===== src/rtl/hwpe_stream_package.sv =====
// Shared types for the HWPE stream packer: FSM state and status flags.
// lane_cnt is sized for up to 256 lanes; narrower counters are zero-extended.
package hwpe_stream_package;

    typedef enum logic [1:0] {
        PK_EMPTY = 2'd0,
        PK_FILL  = 2'd1,
        PK_FLUSH = 2'd2
    } packer_state_t;

    typedef struct packed {
        logic [7:0]  lane_cnt;
        logic        flush_pending;
        logic [31:0] nb_words;
    } flags_packer_t;

endpackage


===== src/rtl/hwpe_stream_intf_stream.sv =====
// Valid/ready stream bundle with byte strobes.
// Modports: source drives valid/data/strb, sink drives ready.
interface hwpe_stream_intf_stream #(
    parameter int unsigned DATA_WIDTH = 32
);
    logic                    valid;
    logic                    ready;
    logic [DATA_WIDTH-1:0]   data;
    logic [DATA_WIDTH/8-1:0] strb;

    modport source (output valid, output data, output strb, input ready);
    modport sink   (input valid, input data, input strb, output ready);
endinterface


===== src/rtl/hwpe_stream_packer_outbuf.sv =====
// One-entry output register for the packer (valid/data/strb).
// Ports: i_clk, i_rst (async, high), i_clear, i_load + i_data/i_strb in,
//        i_ready from the consumer; o_valid/o_data/o_strb out, o_free when
//        a load this cycle cannot overwrite an unconsumed word.
module hwpe_stream_packer_outbuf #(
    parameter int unsigned DW = 128
) (
    input  logic          i_clk,
    input  logic          i_rst,
    input  logic          i_clear,
    input  logic          i_load,
    input  logic [DW-1:0]   i_data,
    input  logic [DW/8-1:0] i_strb,
    input  logic          i_ready,
    output logic          o_valid,
    output logic [DW-1:0]   o_data,
    output logic [DW/8-1:0] o_strb,
    output logic          o_free
);
    logic            r_valid;
    logic [DW-1:0]   r_data;
    logic [DW/8-1:0] r_strb;

    always_ff @(posedge i_clk or posedge i_rst) begin
        if (i_rst) begin
            r_valid <= 1'b0;
            r_data  <= '0;
            r_strb  <= '0;
        end else if (i_clear) begin
            r_valid <= 1'b0;
            r_data  <= '0;
            r_strb  <= '0;
        end else if (i_load) begin
            r_valid <= 1'b1;
            r_data  <= i_data;
            r_strb  <= i_strb;
        end else if (r_valid && i_ready) begin
            r_valid <= 1'b0;
        end
    end

    // A load may replace a word that is leaving this same cycle.
    assign o_free  = ~r_valid | i_ready;
    assign o_valid = r_valid;
    assign o_data  = r_data;
    assign o_strb  = r_strb;
endmodule


===== src/rtl/hwpe_stream_sink_packer.sv =====
// Packs RATIO narrow beats (lane 0 = LSBs) into one wide registered word.
// Ports: clk_i, rst_i (async, high), clear_i (sync), flush_i (emit partial
//        word), push_i narrow sink, pop_o wide source, flags_o status.
// Define HWPE_STREAM_PACKER_WORD_CNT_EN to count pop_o handshakes in
// flags_o.nb_words; otherwise nb_words is tied to 0.
module hwpe_stream_sink_packer
    import hwpe_stream_package::*;
#(
    parameter int unsigned DATA_WIDTH_IN  = 32,
    parameter int unsigned DATA_WIDTH_OUT = 128
) (
    input  logic                    clk_i,
    input  logic                    rst_i,
    input  logic                    clear_i,
    input  logic                    flush_i,
    hwpe_stream_intf_stream.sink    push_i,
    hwpe_stream_intf_stream.source  pop_o,
    output flags_packer_t           flags_o
);
    localparam int unsigned RATIO = DATA_WIDTH_OUT / DATA_WIDTH_IN;
    localparam int unsigned LW    = (RATIO > 1) ? $clog2(RATIO) : 1;
    localparam int unsigned SI    = DATA_WIDTH_IN / 8;
    localparam int unsigned SO    = DATA_WIDTH_OUT / 8;
    localparam logic [LW-1:0] LAST = LW'(RATIO - 1);

    if (RATIO < 2 || (RATIO & (RATIO - 1)) != 0 ||
        RATIO * DATA_WIDTH_IN != DATA_WIDTH_OUT) begin : g_bad_ratio
        $error("packer: DATA_WIDTH_OUT/DATA_WIDTH_IN must be a power of two >= 2");
    end

    packer_state_t       r_state;
    logic [LW-1:0]       r_lane_cnt;
    logic [DATA_WIDTH_OUT-1:0] r_buf_data;
    logic [SO-1:0]       r_buf_strb;

    logic                w_in_flush;
    logic                w_last;
    logic                w_out_free;
    logic                w_out_valid;
    logic                w_push_ready;
    logic                w_push_hs;
    logic                w_complete;
    logic                w_flush_req;
    logic                w_load;
    logic [LW-1:0]       w_lane_next;
    logic [DATA_WIDTH_OUT-1:0] w_merge_data;
    logic [SO-1:0]       w_merge_strb;
    logic [31:0]         w_nb_words;

    assign w_in_flush   = (r_state == PK_FLUSH);
    assign w_last       = (r_lane_cnt == LAST);
    assign w_push_ready = ~w_in_flush & ~(w_last & ~w_out_free);
    assign w_push_hs    = push_i.valid & w_push_ready;
    assign w_complete   = w_push_hs & w_last;
    // A flush with nothing buffered is dropped; a completing beat absorbs it.
    assign w_flush_req  = flush_i & ~w_in_flush & ~w_complete &
                          ((r_lane_cnt != '0) | w_push_hs);
    assign w_load       = w_complete |
                          ((w_flush_req | w_in_flush) & w_out_free);
    assign w_lane_next  = r_lane_cnt + LW'(w_push_hs);

    // Unfilled lanes stay zero because the buffer is cleared on every load.
    always_comb begin
        w_merge_data = r_buf_data;
        w_merge_strb = r_buf_strb;
        for (int l = 0; l < RATIO; l++) begin
            if (w_push_hs && (r_lane_cnt == LW'(l))) begin
                w_merge_data[l*DATA_WIDTH_IN +: DATA_WIDTH_IN] = push_i.data;
                w_merge_strb[l*SI +: SI] = push_i.strb;
            end
        end
    end

    always_ff @(posedge clk_i or posedge rst_i) begin
        if (rst_i) begin
            r_state    <= PK_EMPTY;
            r_lane_cnt <= '0;
            r_buf_data <= '0;
            r_buf_strb <= '0;
        end else if (clear_i) begin
            r_state    <= PK_EMPTY;
            r_lane_cnt <= '0;
            r_buf_data <= '0;
            r_buf_strb <= '0;
        end else if (w_load) begin
            r_state    <= PK_EMPTY;
            r_lane_cnt <= '0;
            r_buf_data <= '0;
            r_buf_strb <= '0;
        end else begin
            r_lane_cnt <= w_lane_next;
            r_buf_data <= w_merge_data;
            r_buf_strb <= w_merge_strb;
            if (w_flush_req) begin
                r_state <= PK_FLUSH;
            end else if (!w_in_flush) begin
                r_state <= (w_lane_next != '0) ? PK_FILL : PK_EMPTY;
            end
        end
    end

    hwpe_stream_packer_outbuf #(
        .DW (DATA_WIDTH_OUT)
    ) u_outbuf (
        .i_clk   (clk_i),
        .i_rst   (rst_i),
        .i_clear (clear_i),
        .i_load  (w_load),
        .i_data  (w_merge_data),
        .i_strb  (w_merge_strb),
        .i_ready (pop_o.ready),
        .o_valid (w_out_valid),
        .o_data  (pop_o.data),
        .o_strb  (pop_o.strb),
        .o_free  (w_out_free)
    );

`ifdef HWPE_STREAM_PACKER_WORD_CNT_EN
    logic [31:0] r_nb_words;

    always_ff @(posedge clk_i or posedge rst_i) begin
        if (rst_i) begin
            r_nb_words <= '0;
        end else if (clear_i) begin
            r_nb_words <= '0;
        end else if (w_out_valid && pop_o.ready) begin
            r_nb_words <= r_nb_words + 32'd1;
        end
    end

    assign w_nb_words = r_nb_words;
`else
    assign w_nb_words = '0;
`endif

    assign push_i.ready          = w_push_ready;
    assign pop_o.valid           = w_out_valid;
    assign flags_o.lane_cnt      = 8'(r_lane_cnt);
    assign flags_o.flush_pending = w_in_flush;
    assign flags_o.nb_words      = w_nb_words;
endmodule


===== src/flat_wrapper.sv =====
// flat-port wrapper written by rule: the top's interface ports become plain ports
module hwpe_stream_sink_packer_flat import hwpe_stream_package::*;
#(
    parameter int unsigned DATA_WIDTH_IN  = 32,
    parameter int unsigned DATA_WIDTH_OUT = 128
)
  (clk_i, rst_i, clear_i, flush_i, flags_o, push_i_valid, push_i_data, push_i_strb, push_i_ready, pop_o_valid, pop_o_data, pop_o_strb, pop_o_ready);
  hwpe_stream_intf_stream #(.DATA_WIDTH(32)) push_i_i ();
  hwpe_stream_intf_stream #(.DATA_WIDTH(128)) pop_o_i ();
  input  logic clk_i;
  input  logic rst_i;
  input  logic clear_i;
  input  logic flush_i;
  output flags_packer_t flags_o;
  input wire logic [$bits(push_i_i.valid)-1:0] push_i_valid;
  input wire logic [$bits(push_i_i.data)-1:0] push_i_data;
  input wire logic [$bits(push_i_i.strb)-1:0] push_i_strb;
  output wire logic [$bits(push_i_i.ready)-1:0] push_i_ready;
  output wire logic [$bits(pop_o_i.valid)-1:0] pop_o_valid;
  output wire logic [$bits(pop_o_i.data)-1:0] pop_o_data;
  output wire logic [$bits(pop_o_i.strb)-1:0] pop_o_strb;
  input wire logic [$bits(pop_o_i.ready)-1:0] pop_o_ready;
  assign push_i_i.valid = push_i_valid;
  assign push_i_i.data = push_i_data;
  assign push_i_i.strb = push_i_strb;
  assign push_i_ready = push_i_i.ready;
  assign pop_o_valid = pop_o_i.valid;
  assign pop_o_data = pop_o_i.data;
  assign pop_o_strb = pop_o_i.strb;
  assign pop_o_i.ready = pop_o_ready;
  hwpe_stream_sink_packer #(.DATA_WIDTH_IN(DATA_WIDTH_IN), .DATA_WIDTH_OUT(DATA_WIDTH_OUT)) u_core (.clk_i(clk_i), .rst_i(rst_i), .clear_i(clear_i), .flush_i(flush_i), .push_i(push_i_i), .pop_o(pop_o_i), .flags_o(flags_o));
endmodule

===== config.mk =====
export PLATFORM = asap7
export DESIGN_NAME = hwpe_stream_sink_packer_flat
export DESIGN_NICKNAME = d
export VERILOG_FILES = /design/src/rtl/hwpe_stream_package.sv /design/src/rtl/hwpe_stream_intf_stream.sv /design/src/rtl/hwpe_stream_packer_outbuf.sv /design/src/rtl/hwpe_stream_sink_packer.sv /design/src/flat_wrapper.sv
export SDC_FILE = /design/constraint.sdc
export NUM_CORES = 1
export LEC_CHECK = 0
export ABC_AREA = 1
export BUFFER_PORTS_ARGS = -buffer_cell BUFx2_ASAP7_75t_R
export CORE_MARGIN = 1
export CORE_UTILIZATION = 40
export CORNER = TC
export CTS_BUF_LIST = BUFx8_ASAP7_75t_R
export CTS_CLUSTER_SIZE = 20
export DETAILED_ROUTE_END_ITERATION = 7
export REMOVE_ABC_BUFFERS = 1
export SYNTH_ARGS = -nofsm -noshare
export SYNTH_HDL_FRONTEND = slang
export SYNTH_HIERARCHICAL = 1
export SYNTH_MINIMUM_KEEP_SIZE = 0
export SYNTH_SLANG_ARGS = --single-unit

===== constraint.sdc =====
# times in ps, capacitances in fF
create_clock -name clk_i -period 515 [get_ports clk_i]
set_clock_uncertainty 5 [all_clocks]
set_input_delay 77.25 -clock clk_i [delete_from_list [all_inputs] [get_ports clk_i]]
set_output_delay 77.25 -clock clk_i [all_outputs]
set_load 2 [all_outputs]

; After elaboration in Yosys (flattened, before gate mapping)
; Index checks and enable logic that the tools add are counted.
[classes]
n_lt_le_gt_ge = 0
n_reduce_logical = 10
shifts = 0
n_mul = 0
n_bitwise = 17
n_div = 0
n_eq_ne = 5
n_addsub = 1
muxes = 26
[op_table]
columns = operator, count
row1 = $mux 128, 4
row2 = $mux 32, 4
row3 = $mux 16, 4
row4 = $mux 4, 4
row5 = $mux 2, 6
row6 = $and 1x1->1, 8
row7 = $eq 2x2->1 const B, 3
row8 = $reduce_bool 2->1, 3
row9 = $logic_and 1x1->1, 5
row10 = $not 1->1, 5
row11 = $mux 1, 4
row12 = $ne 4x4->1 const B, 1
row13 = $or 1x1->1, 4
row14 = $reduce_bool 3->1, 1
row15 = $add 2x1->2, 1
row16 = $eq 2x1->1 const B, 1
row17 = $logic_not 2->1, 1
[totals]
output_inout_bits = 187
mem_bits_ro = 0
input_bits = 42
latchBits = 0
wordCells = 66
memories = 0
ram_bits = 0
regBits = 293

; Logic depth before layout (Yosys ltp)
; Gate-level depths: netlist (run 1).
[logic_depth]
depth_word = 16
mapped_depth = 13
mapped_depth_nobuf = 10

; By module
; Netlist (run 1), hierarchy kept.
[modules_own_cells]
columns = module, seq_area_each_um2, n_inst, area_per_inst_um2, cells_each
row1 = hwpe_stream_sink_packer, 56.104, 1, 131.978, 1004
row2 = hwpe_stream_packer_outbuf, 54.967, 1, 114.322, 777

; Worst setup path after synthesis (run 1)
; OpenSTA, ideal clock, no wires.
[synth_path]
kind = input -> register
from = input port pop_o_ready
to = register u_core.u_outbuf.r_data[0], in the netlist u_core/u_outbuf/o_data[0]
arrival_ps = 364.9
setup_slack_ps = 136.5
required_time_ps = 501.4
cell_stages = 13
setup_ps = 8.6
n_path_buf = 4
path_cell_list = OR2x2 BUFx2 NOR2x1 AOI211x1 NAND2x1 INVx1 AOI21x1 INVx1 BUFx3 BUFx6f BUFx3 NAND3x1 NAND2x1
[synth_via]
elab_chain_cells = 14
word_cells_on_any_way = 19
classes_between = 3 x mux / 14 x bitwise / 2 x reduce/logical
[synth_rtl]
columns = element, line_no
row1 = start: declaration, flat_wrapper.sv:22  ; input wire logic [$bits(pop_o_i.ready)-1:0] pop_o_ready;
row2 = $or 1x1->1 *, hwpe_stream_packer_outbuf.sv:43  ; assign o_free = ~r_valid | i_ready;
row3 = net u_core.w_out_free, hwpe_stream_sink_packer.sv:38  ; logic w_out_free;
row4 = $not 1->1, hwpe_stream_sink_packer.sv:52  ; assign w_push_ready = ~w_in_flush & ~(w_last & ~w_out_free);
row5 = $and 1x1->1, hwpe_stream_sink_packer.sv:52
row6 = $not 1->1, hwpe_stream_sink_packer.sv:52
row7 = $and 1x1->1, hwpe_stream_sink_packer.sv:52
row8 = $and 1x1->1, hwpe_stream_sink_packer.sv:53  ; assign w_push_hs = push_i.valid & w_push_ready;
row9 = $and 1x1->1, hwpe_stream_sink_packer.sv:54  ; assign w_complete = w_push_hs & w_last;
row10 = $not 1->1, hwpe_stream_sink_packer.sv:56  ; assign w_flush_req = flush_i & ~w_in_flush & ~w_complete &
row11 = $and 1x1->1 (2 in a row), hwpe_stream_sink_packer.sv:56
row12 = $or 1x1->1, hwpe_stream_sink_packer.sv:59  ; ((w_flush_req | w_in_flush) & w_out_free);
row13 = $and 1x1->1, hwpe_stream_sink_packer.sv:59
row14 = $or 1x1->1 *, hwpe_stream_sink_packer.sv:58  ; assign w_load = w_complete |
row15 = net u_core.w_load, hwpe_stream_sink_packer.sv:44  ; logic w_load;
row16 = $reduce_bool 2->1 (no source line) *, --
row17 = end signal: assignment, hwpe_stream_packer_outbuf.sv:35  ; r_data <= i_data;
row18 = end: declaration, hwpe_stream_packer_outbuf.sv:21  ; logic [DW-1:0] r_data;
; The timed path passes the listed nets; every way through them passes the cells marked *. The select of a mux whose other input is x is not followed.
; A chain may end at the register's enable or synchronous reset.

; Worst setup path after layout (run 1)
[layout_path]
from = register u_core.u_outbuf.r_valid, in the netlist u_core/u_outbuf/o_valid
to = register u_core.u_outbuf.r_data[38], in the netlist u_core/u_outbuf/o_data[38]
[layout_via]
elab_chain_cells = 15
word_cells_on_any_way = 20
classes_between = 3 x mux / 15 x bitwise / 2 x reduce/logical
[layout_rtl]
columns = element, line_no
row1 = start: declaration, hwpe_stream_packer_outbuf.sv:20  ; logic r_valid;
row2 = start signal: assignment, hwpe_stream_packer_outbuf.sv:26  ; r_valid <= 1'b0;
row3 = start signal: assignment, hwpe_stream_packer_outbuf.sv:30  ; r_valid <= 1'b0;
row4 = start signal: assignment, hwpe_stream_packer_outbuf.sv:34  ; r_valid <= 1'b1;
row5 = $not 1->1 *, hwpe_stream_packer_outbuf.sv:43
row6 = $or 1x1->1 *, hwpe_stream_packer_outbuf.sv:43
row7 = net u_core.w_out_free, hwpe_stream_sink_packer.sv:38
row8 = $not 1->1, hwpe_stream_sink_packer.sv:52
row9 = $and 1x1->1, hwpe_stream_sink_packer.sv:52
row10 = $not 1->1, hwpe_stream_sink_packer.sv:52
row11 = $and 1x1->1, hwpe_stream_sink_packer.sv:52
row12 = $and 1x1->1, hwpe_stream_sink_packer.sv:53
row13 = $and 1x1->1, hwpe_stream_sink_packer.sv:54
row14 = $not 1->1, hwpe_stream_sink_packer.sv:56
row15 = $and 1x1->1 (2 in a row), hwpe_stream_sink_packer.sv:56
row16 = $or 1x1->1, hwpe_stream_sink_packer.sv:59
row17 = $and 1x1->1, hwpe_stream_sink_packer.sv:59
row18 = $or 1x1->1 *, hwpe_stream_sink_packer.sv:58
row19 = net u_core.w_load, hwpe_stream_sink_packer.sv:44
row20 = $reduce_bool 2->1 (no source line) *, --
; Marks and branches as above.

==> results of run 1 <==
## stage by stage
step | total power [µW] | instance area, µm²
floorplan | 871 | 247
global placement | 932 | 272
detailed placement | 934 | 272
CTS | 1520 | 281
global route | 1570 | 281
finish | 1510 | 281
## Yosys cell counts (3+ instances only)
| master | n | share of area |
|---|---|---|
| AO21x1_ASAP7_75t_R | 72 | 0.026 |
| AOI21x1_ASAP7_75t_R | 3 | 0.0014 |
| BUFx12f_ASAP7_75t_R | 10 | 0.011 |
| BUFx2_ASAP7_75t_R | 99 | 0.029 |
| BUFx3_ASAP7_75t_R | 19 | 0.0067 |
| BUFx4f_ASAP7_75t_R | 7 | 0.0033 |
| BUFx6f_ASAP7_75t_R | 9 | 0.0053 |
| DFFASRHQNx1_ASAP7_75t_R | 293 | 0.45 |
| INVx1_ASAP7_75t_R | 353 | 0.063 |
| INVx2_ASAP7_75t_R | 22 | 0.0052 |
| NAND2x1_ASAP7_75t_R | 472 | 0.17 |
| NAND3x1_ASAP7_75t_R | 144 | 0.094 |
| NOR2x1_ASAP7_75t_R | 41 | 0.015 |
| NOR2x2_ASAP7_75t_R | 113 | 0.067 |
| OA21x2_ASAP7_75t_R | 36 | 0.015 |
| OAI21x1_ASAP7_75t_R | 74 | 0.035 |
## critical path, delay by kind of cell, from the launching register on
kind | cells | cell delay, ps
AND/OR/NAND/NOR | 5 | 167
buffers and inverters | 3 | 71
AO/OA/AOI/OAI | 2 | 58
flip-flops | 1 | 61
## final cells by class
| class | instances | share of cell area |
|---|---|---|
| Sequential cell | 293 | 0.395 |
| Multi-Input combinational cell | 963 | 0.372 |
| Timing Repair Buffer | 236 | 0.0681 |
| Inverter | 378 | 0.0609 |
| Tie cell | 331 | 0.0515 |
| Clock buffer | 51 | 0.0317 |
| Tap cell | 182 | 0.0189 |
| Clock inverter | 16 | 0.00254 |
## path summary, 6_finish.rpt
path                                                     startpoint                                      to  slack [ps]  cells after the start
worst max register to register  u_core/u_outbuf/o_valid$_DFFE_PP0P_  u_core/u_outbuf/o_data[38]$_DFFE_PP0P_          55                     10
worst max-delay path            u_core/u_outbuf/o_valid$_DFFE_PP0P_  u_core/u_outbuf/o_data[38]$_DFFE_PP0P_          55                     10
worst min-delay path                                        clear_i     u_core/u_outbuf/o_valid$_DFFE_PP0P_          15                      2
max in group asynchronous                                     rst_i         u_core/r_buf_data[67]$_DFF_PP0_         305                      3
min in group asynchronous                                     rst_i  u_core/u_outbuf/o_data[61]$_DFFE_PP0P_          16                      2
worst min register to register       u_core/r_buf_strb[4]$_DFF_PP0_          u_core/r_buf_strb[4]$_DFF_PP0_          65                      3
## power breakdown
part | switching [µW] | total (µW) | internal [µW] | leakage [µW]
registers | 15.7 | 463 | 448 | 0.0419
logic | 342 | 459 | 117 | 0.134
clock network | 247 | 586 | 339 | 0.0126
## flip-flops by register name, indices dropped and copies added, names as in the netlist
name / flops
u_core/u_outbuf/o_strb: 16
u_core/u_outbuf/o_data: 128
u_core/r_buf_strb: 16
u_core/r_buf_data: 128
u_core/r_lane_cnt: 2
u_core/r_state: 2
u_core/u_outbuf/o_valid: 1
## logic make-up after synthesis
kind of cell | after synthesis | synth area share
and+or+nand+nor | 774 | 0.344
buffers and inverters | 522 | 0.124
AOI/OAI and AO/OA | 188 | 0.0793
other | 3 | 0.000533
DFF | 293 | 0.451
xor gates and xnor gates | 1 | 0.000651
## metal layers
layer,global-route usage,part of all wire,up-vias
M1,-,-,5770
M2,0.203,0.39,8739
M3,0.183,0.50,705
M4,0.0226,0.073,189
M5,0.0194,0.031,0
M6,0,0,0
M7,0,0,-
==> reports/results.txt, run 1 <==
Mean cell area of the mapped netlist: 0.138 µm²
PD cells: 5360 mW/mm²
Hold Worst Slack: 15.2 ps
Overall via count from detail_route: 15400
Ordered cell list for the critical path: OR2x2, NOR2x1, AOI211x1, NAND2x1, INVx1, AOI21x1, INVx4, BUFx10, NAND3x1, NAND2x1
Critical path's slowest cell: NAND3x1_ASAP7_75t_R
Area of the core: 609 µm²
Largest net degree at the start of global routing: 96
Critical setup path kind: flip-flop to flip-flop
Combined flip-flop and latch cell area: 111 µm²
Worst vdd ir: 1770 µV
Average wire per cell in the routed design: 2.12 µm
Delay of the slowest critical-path stage: 74 ps
Kind of end point of the critical path: flip-flop
Number of levels in the clock H-tree: 2
Final cell utilization of the core: 0.462
Setup slack of the critical path after layout: 54.9 ps
Vias in the first global route: 15100
Detailed placement HPWL: 3370 µm
Critical path peak fanout: 95
Insertion delay of the later-clocked pin in the worst-skew pair: 84 ps
Critical Path Source Type: flip-flop
Critical path data arrival time: 531 ps
RSZ-0062 raised after global routing: false
Slew Limit Fails: 0
Residual overflow from global routing: 0
Drt first-iter violations: 263
TritonCTS buffer count: 39
Sequential area share after synthesis: 0.451
Total instance count after detailed placement: 2383
Fill count: 3212
Clock tree from TritonCTS: done
Max capacitance violation total: 0
Last weighted congestion value of the routability-driven placer: 0.543
Die outline area: 719 µm²
Post-Synthesis Cells: 1781
Async SR Flop Fraction: 1.00
Final Routed Wirelength: 5200 µm
Worst hold path type: input pin to flip-flop
Area taken by multi-input logic gates: 105 µm²
Final critical-path share of the clock period: 0.893
Clock-pin slew of the registers on the worst-case setup and hold paths: 14 ps
Buffer levels on the longest clock path: 3
Mapped cell area: 246 µm²
Lkg Pwr: 0.189 µW
Most frequent cells in the layout: 472 x NAND2x1_ASAP7_75t_R, 365 x INVx1_ASAP7_75t_R, 293 x DFFASRHQNx1_ASAP7_75t_R, 293 x TIEHIx1_ASAP7_75t_R, 190 x BUFx2_ASAP7_75t_R
Layout area overhead: 14.2%
Total length of routed M4 wires: 378 µm
Final net count: 2284
Number of synthesized register bits: 293
Slew at the pin with the worst max-slew slack: 312 ps
Post-CTS Hold Buffers: 0
Flip-flop cell with the highest count after synthesis: DFFASRHQNx1_ASAP7_75t_R
Count of instances resized after the clock tree is built: 0
M2 WL: 2050 µm
Critical path data required time: 586 ps
Proportion of layout cells with a drive suffix above 1: 0.207
Routed vias/inst: 6.29
Relative slew margins: 0.0241
# clock sinks: 293
Antenna fix cells: 0
FMAX: 2170 MHz
Worst slack at placement: 79.2 ps
Number of nets with antenna violations after routing: 0
Non-filler cells in the finished layout: 2450
Synth warnings: 34
Die extent in x: 26.8 µm
Die height: 26.8 µm
Number of hold violations in the final report: 0
Post-layout minimum cycle time: 460 ps
M3 wire length: 2610 µm
Most frequent standard cell in the layout excluding fill and tap cells: NAND2x1_ASAP7_75t_R
Root cell of the clock tree: BUFx8_ASAP7_75t_R
Most repeated library cell on the critical path: NAND2x1_ASAP7_75t_R
Number of library cell types mapped by synthesis: 26
Count of standard-cell rows: 91
Remaining design rule violation count: 0
First-pass iteration count of the detailed router: 3
Sum of negative setup slack: 0 ps
Run status: finished, final reports clean
IO Count: 229
Total global routing track utilization: 0.0877
Initial cell density of the core: 0.404
Setup Buffers After CTS: 0
Buffers on Ports: 190
Wire length of the first global-routing pass: 8190 µm
Number of setup violations in the final report: 0
Note: power is estimated with default switching activity, not from simulation.
==> inputs of run 2 (changes only) <==
- PLACE_DENSITY: unset -> 0.71
==> run 2 against run 1 <==
Die area is the same. Clock power rose by 1%. Flip-flop and latch count unchanged. Fmax up 4.4%. Combinational power about the same. Setup slack improved by 19 ps. Worst hold slack is essentially flat. First-iteration DRC count increased by 9.9%. Count of clock-buffer cells in the layout grew 1. Critical endpoint is now u_core/u_outbuf/o_data[78]$_DFFE_PP0P_. Largest cell class unchanged.
==> reports/results.txt, run 2 (synthesis results as in run 1) <==
Run status: finished, final reports clean
Drt first-iter violations: 289
Clock-pin slew of the registers on the worst-case setup and hold paths: 15 ps
Die outline area: 719 µm²
Destination of the critical timing path: u_core/u_outbuf/o_data[78]$_DFFE_PP0P_
R2R cell count: 10
Buffer levels on the longest clock path: 3
Relative slew margins: 0.300
Post-layout minimum cycle time: 441 ps
Buffers on Ports: 190
Worst hold path type: input pin to asynchronous set/reset pin
IO Count: 229
Endpoint of the most critical register-to-register path: u_core/u_outbuf/o_data[78]$_DFFE_PP0P_
Critical path data required time: 585 ps
First-pass iteration count of the detailed router: 6
Largest net degree at the start of global routing: 85
Ordered cell list for the critical path: OR2x2, NOR2x1, AOI211x1, NAND2x1, INVx1, AOI21x1, INVx4, BUFx10, NAND3x1, NAND2x1
Final net count: 2277
Slew at the pin with the worst max-slew slack: 224 ps
Residual overflow from global routing: 0
Critical Path Source Type: flip-flop
Die height: 26.8 µm
Count of standard-cell rows: 91
Insertion delay of the later-clocked pin in the worst-skew pair: 83 ps
Final critical-path share of the clock period: 0.856
Total global routing track utilization: 0.0833
Critical path peak fanout: 84
Setup slack of the critical path after layout: 74.1 ps
Final Routed Wirelength: 4970 µm
PD cells: 5380 mW/mm²
FMAX: 2270 MHz
Non-filler cells in the finished layout: 2443
Most repeated library cell on the critical path: NAND2x1_ASAP7_75t_R
Average wire per cell in the routed design: 2.03 µm
Total instance count after detailed placement: 2376
Clock tree from TritonCTS: done
Post-CTS Hold Buffers: 0
Number of setup violations in the final report: 0
RSZ-0062 raised after global routing: false
Reg-to-reg setup timing slack: 74 ps
Area of the core: 609 µm²
Delay of the slowest critical-path stage: 61 ps
Critical setup path kind: flip-flop to flip-flop
TritonCTS buffer count: 39
Last weighted congestion value of the routability-driven placer: 0.551
Layout area overhead: 14.1%
Kind of end point of the critical path: flip-flop
Slew Limit Fails: 0
Final cell utilization of the core: 0.461
Detailed placement HPWL: 3280 µm
Worst slack at placement: 64.7 ps
Root cell of the clock tree: BUFx8_ASAP7_75t_R
Critical path data arrival time: 511 ps
Worst setup path startpoint: u_core/u_outbuf/o_valid$_DFFE_PP0P_
Number of nets with antenna violations after routing: 0
Number of levels in the clock H-tree: 2
Initial cell density of the core: 0.404
Proportion of layout cells with a drive suffix above 1: 0.207
Count of instances resized after the clock tree is built: 0
Number of hold violations in the final report: 0
Remaining design rule violation count: 0
Most frequent cells in the layout: 472 x NAND2x1_ASAP7_75t_R, 361 x INVx1_ASAP7_75t_R, 293 x DFFASRHQNx1_ASAP7_75t_R, 293 x TIEHIx1_ASAP7_75t_R, 190 x BUFx2_ASAP7_75t_R
Cell Area, Placed: 271 µm²
Vias in the first global route: 15000
Critical path's slowest cell: NAND3x1_ASAP7_75t_R
Routed vias/inst: 6.33
# clock sinks: 293
Overall via count from detail_route: 15500
Reg-to-Reg Start: u_core/u_outbuf/o_valid$_DFFE_PP0P_
Die extent in x: 26.8 µm
Wire length of the first global-routing pass: 7850 µm
Lkg Pwr: 0.188 µW
Most frequent standard cell in the layout excluding fill and tap cells: NAND2x1_ASAP7_75t_R
Fin area: 281 µm²
Sum of negative setup slack: 0 ps
Antenna fix cells: 0
Worst vdd ir: 3290 µV
Setup Buffers After CTS: 0
Max capacitance violation total: 0
run 2: power breakdown:
part | switching [µW] | internal (µW) | leakage [µW]
combinational | 339 | 116 | 0.133
sequential | 15.6 | 448 | 0.0419
clock | 248 | 345 | 0.0129
run 2: critical path, delay by kind of cell, from the launching register on:
kind	cells	cell delay, ps
simple gates	5	161
buf+inv	3	74
compound gates	2	73
flops	1	61
run 2: per-layer routing:
layer	track usage	up-vias	wire, µm
M1	-	5756	-
M2	0.189	8638	1840
M6	0	0	0
M5	0.0202	0	154
M3	0.177	863	2540
M4	0.0191	199	427
M7	0	-	0
run 2: worst min path at each step:
stage,end,slack (ps),start
floorplan,u_core/r_buf_strb[4]$_DFF_PP0_,64,u_core/r_buf_strb[4]$_DFF_PP0_
detailed placement,u_core/r_buf_strb[6]$_DFF_PP0_,66,u_core/r_buf_strb[6]$_DFF_PP0_
global route,u_core/r_buf_strb[6]$_DFF_PP0_,11,rst_i
global placement,u_core/r_buf_strb[5]$_DFF_PP0_,65,u_core/r_buf_strb[5]$_DFF_PP0_
finish,u_core/r_buf_strb[6]$_DFF_PP0_,15,rst_i
CTS,u_core/r_buf_strb[6]$_DFF_PP0_,11,rst_i
run 2: area by class of cell:
type                       count  area (µm²)
clock buffer                  52        9.10
clock inverter                15       0.729
fill                        3006         328
inverter                     378        17.2
multi-input combinational    963         105
sequential                   293         111
tap                          182        5.31
tie                          331        14.5
timing repair buffer         229        18.6
run 2: metrics by stage:
step           power, µW  hold slack (ps)
2_1_floorplan        871             63.9
3_3_place_gp         926             65.5
3_5_place_dp         929             65.7
4_1_cts             1520             11.3
5_1_grt             1570             11.3
6_report            1510             15.2
==> inputs of run 3 (changes only) <==
- TNS_END_PERCENT: unset -> 20
- clock period: 515 -> 430 ps (I/O delays scaled with it)
==> run 3 against run 2 <==
Critical path depth did not move. Wire length down 0.28%. Combinational power grew 23%. Global-route usage about the same. Largest power group unchanged. Sequential power increased by 20%. Register-to-register slack got worse by 20 ps. Via count is 0.35% higher. Worst hold slack got worse by 9.8 ps.
==> reports/results.txt, run 3 (synthesis results as in run 1) <==
Most frequent standard cell in the layout excluding fill and tap cells: NAND2x1_ASAP7_75t_R
Critical Path Source Type: flip-flop
Clock tree from TritonCTS: done
Wire length of the first global-routing pass: 7860 µm
Critical path peak fanout: 31
Kind of end point of the critical path: flip-flop
Critical path data arrival time: 446 ps
Die height: 26.8 µm
Proportion of layout cells with a drive suffix above 1: 0.218
First-pass iteration count of the detailed router: 6
Largest net degree at the start of global routing: 57
Setup Buffers After CTS: 0
Area taken by multi-input logic gates: 105 µm²
RSZ-0062 raised after global routing: false
Residual overflow from global routing: 0
Net switching fraction of the power: 0.398
Setup slack of the critical path after layout: 54.5 ps
Count of standard-cell rows: 91
Antenna fix cells: 0
Worst hold path type: input pin to flip-flop
Worst vdd ir: 2520 µV
Critical setup path kind: flip-flop to flip-flop
Average wire per cell in the routed design: 2.00 µm
Gate power share: 0.307
Routed vias/inst: 6.26
Max capacitance violation total: 0
Reg-to-Reg Start: u_core/u_outbuf/o_valid$_DFFE_PP0P_
Die extent in x: 26.8 µm
Post-layout minimum cycle time: 376 ps
Worst setup path startpoint: u_core/u_outbuf/o_valid$_DFFE_PP0P_
Area of the core: 609 µm²
Relative slew margins: 0.458
Root cell of the clock tree: BUFx8_ASAP7_75t_R
Number of setup violations in the final report: 0
Worst hold path startpoint: push_i_strb[3]
Overall via count from detail_route: 15500
Insertion delay of the later-clocked pin in the worst-skew pair: 84 ps
FMAX: 2660 MHz
PD cells: 6400 mW/mm²
Total global routing track utilization: 0.0833
Power spent charging and discharging nets: 724 µW
Clock-pin slew of the registers on the worst-case setup and hold paths: 15 ps
Fill count: 3023
Detailed placement HPWL: 3480 µm
# clock sinks: 293
Slew Limit Fails: 0
Final net count: 2312
Hold Worst Slack: 5.47 ps
Number of hold violations in the final report: 0
Most frequent cells in the layout: 472 x NAND2x1_ASAP7_75t_R, 364 x INVx1_ASAP7_75t_R, 293 x DFFASRHQNx1_ASAP7_75t_R, 293 x TIEHIx1_ASAP7_75t_R, 191 x BUFx2_ASAP7_75t_R
Buffers on Ports: 190
Drt first-iter violations: 299
Design internal power: 1100 µW
Remaining design rule violation count: 0
Lkg Pwr: 0.193 µW
Final Routed Wirelength: 4950 µm
Buffer levels on the longest clock path: 3
Last weighted congestion value of the routability-driven placer: 0.563
Critical path data required time: 501 ps
Vias in the first global route: 15000
Run status: finished, final reports clean
Initial cell density of the core: 0.404
Share of power burned in the clock network: 0.387
Slew at the pin with the worst max-slew slack: 173 ps
Number of levels in the clock H-tree: 2
Portion of total power attributed to sequential cells: 0.305
Die outline area: 719 µm²
Final critical-path share of the clock period: 0.873
Worst slack at placement: 47.3 ps
Number of nets with antenna violations after routing: 0
Combined flip-flop and latch cell area: 111 µm²
IO Count: 229
Layout area overhead: 15.4%
TritonCTS buffer count: 39
[run 3: changes by cell type in the layout (fill, tap and decap cells not counted)]
| cell | before | now |
|---|---|---|
| INVx6_ASAP7_75t_R | 0 | 1 |
| INVx2_ASAP7_75t_R | 25 | 24 |
| INVx1_ASAP7_75t_R | 361 | 364 |
| BUFx3_ASAP7_75t_R | 24 | 48 |
| BUFx8_ASAP7_75t_R | 52 | 51 |
| BUFx10_ASAP7_75t_R | 3 | 1 |
| BUFx6f_ASAP7_75t_R | 11 | 24 |
| BUFx2_ASAP7_75t_R | 190 | 191 |
| BUFx24_ASAP7_75t_R | 1 | 0 |
| INVx3_ASAP7_75t_R | 2 | 1 |
[run 3: final timing paths]
check	end	cells after the start	slack (ps)
setup / recovery	u_core/u_outbuf/o_data[13]$_DFFE_PP0P_	10	54
hold / removal	u_core/r_buf_strb[7]$_DFF_PP0_	3	5
setup reg to reg	u_core/u_outbuf/o_data[13]$_DFFE_PP0P_	10	54
min in group asynchronous	u_core/u_outbuf/o_data[33]$_DFFE_PP0P_	2	8
max in group asynchronous	u_core/r_buf_data[61]$_DFF_PP0_	3	288
hold reg to reg	u_core/r_buf_strb[7]$_DFF_PP0_	3	66
[run 3: cell type report]
cell class              instances  share of cell area
flip-flops and latches        293               0.391
well taps                     182              0.0187
clock inverters                17             0.00298
repair buffers                264              0.0768
clock buffers                  51              0.0314
multi-input cells             963               0.368
inverters                     378              0.0604
tie cells                     331              0.0510
[run 3: per-layer routing]
layer	track usage	vias to the layer above	routed length (µm)
M1	-	5827	-
M5	0.0213	0	172
M7	0	-	0
M3	0.176	832	2520
M2	0.188	8655	1860
M6	0	0	0
M4	0.0196	196	407
[run 3: through the flow]
step	total power [µW]	instance area [µm²]	std cells	utilization	setup TNS (ps)
floorplan	1040	247	1965	-	-501790
global placement	1120	274	2410	0.450	0
detailed placement	1130	274	2410	0.450	0
CTS	1830	284	2479	0.467	0
global route	1890	284	2479	0.467	0
finish	1820	284	2479	0.467	0
[run 3: power groups by stage]
stage / Sequential (µW) / Combinational, µW / Clock, µW
floorplan: 565 / 477 / 0
global placement: 566 / 558 / 0
detailed placement: 567 / 562 / 0
CTS: 555 / 563 / 715
global route: 557 / 589 / 744
finish: 555 / 559 / 705
[run 3: critical path: stages (launching register included)]
cell	delay, ps
DFFASRHQNx1_ASAP7_75t_R	60
OR2x2_ASAP7_75t_R	35
NOR2x1_ASAP7_75t_R	19
AOI211x1_ASAP7_75t_R	26
NAND2x1_ASAP7_75t_R	21
INVx1_ASAP7_75t_R	14
AOI21x1_ASAP7_75t_R	25
INVx4_ASAP7_75t_R	17
BUFx3_ASAP7_75t_R	52
NAND3x1_ASAP7_75t_R	54
NAND2x1_ASAP7_75t_R	14
[run 3: timing repair]
action | CTS | global route
gates resized for setup | 0 | 0
hold endpoints to repair | 1 | 0
hold buffers | 1 | 0
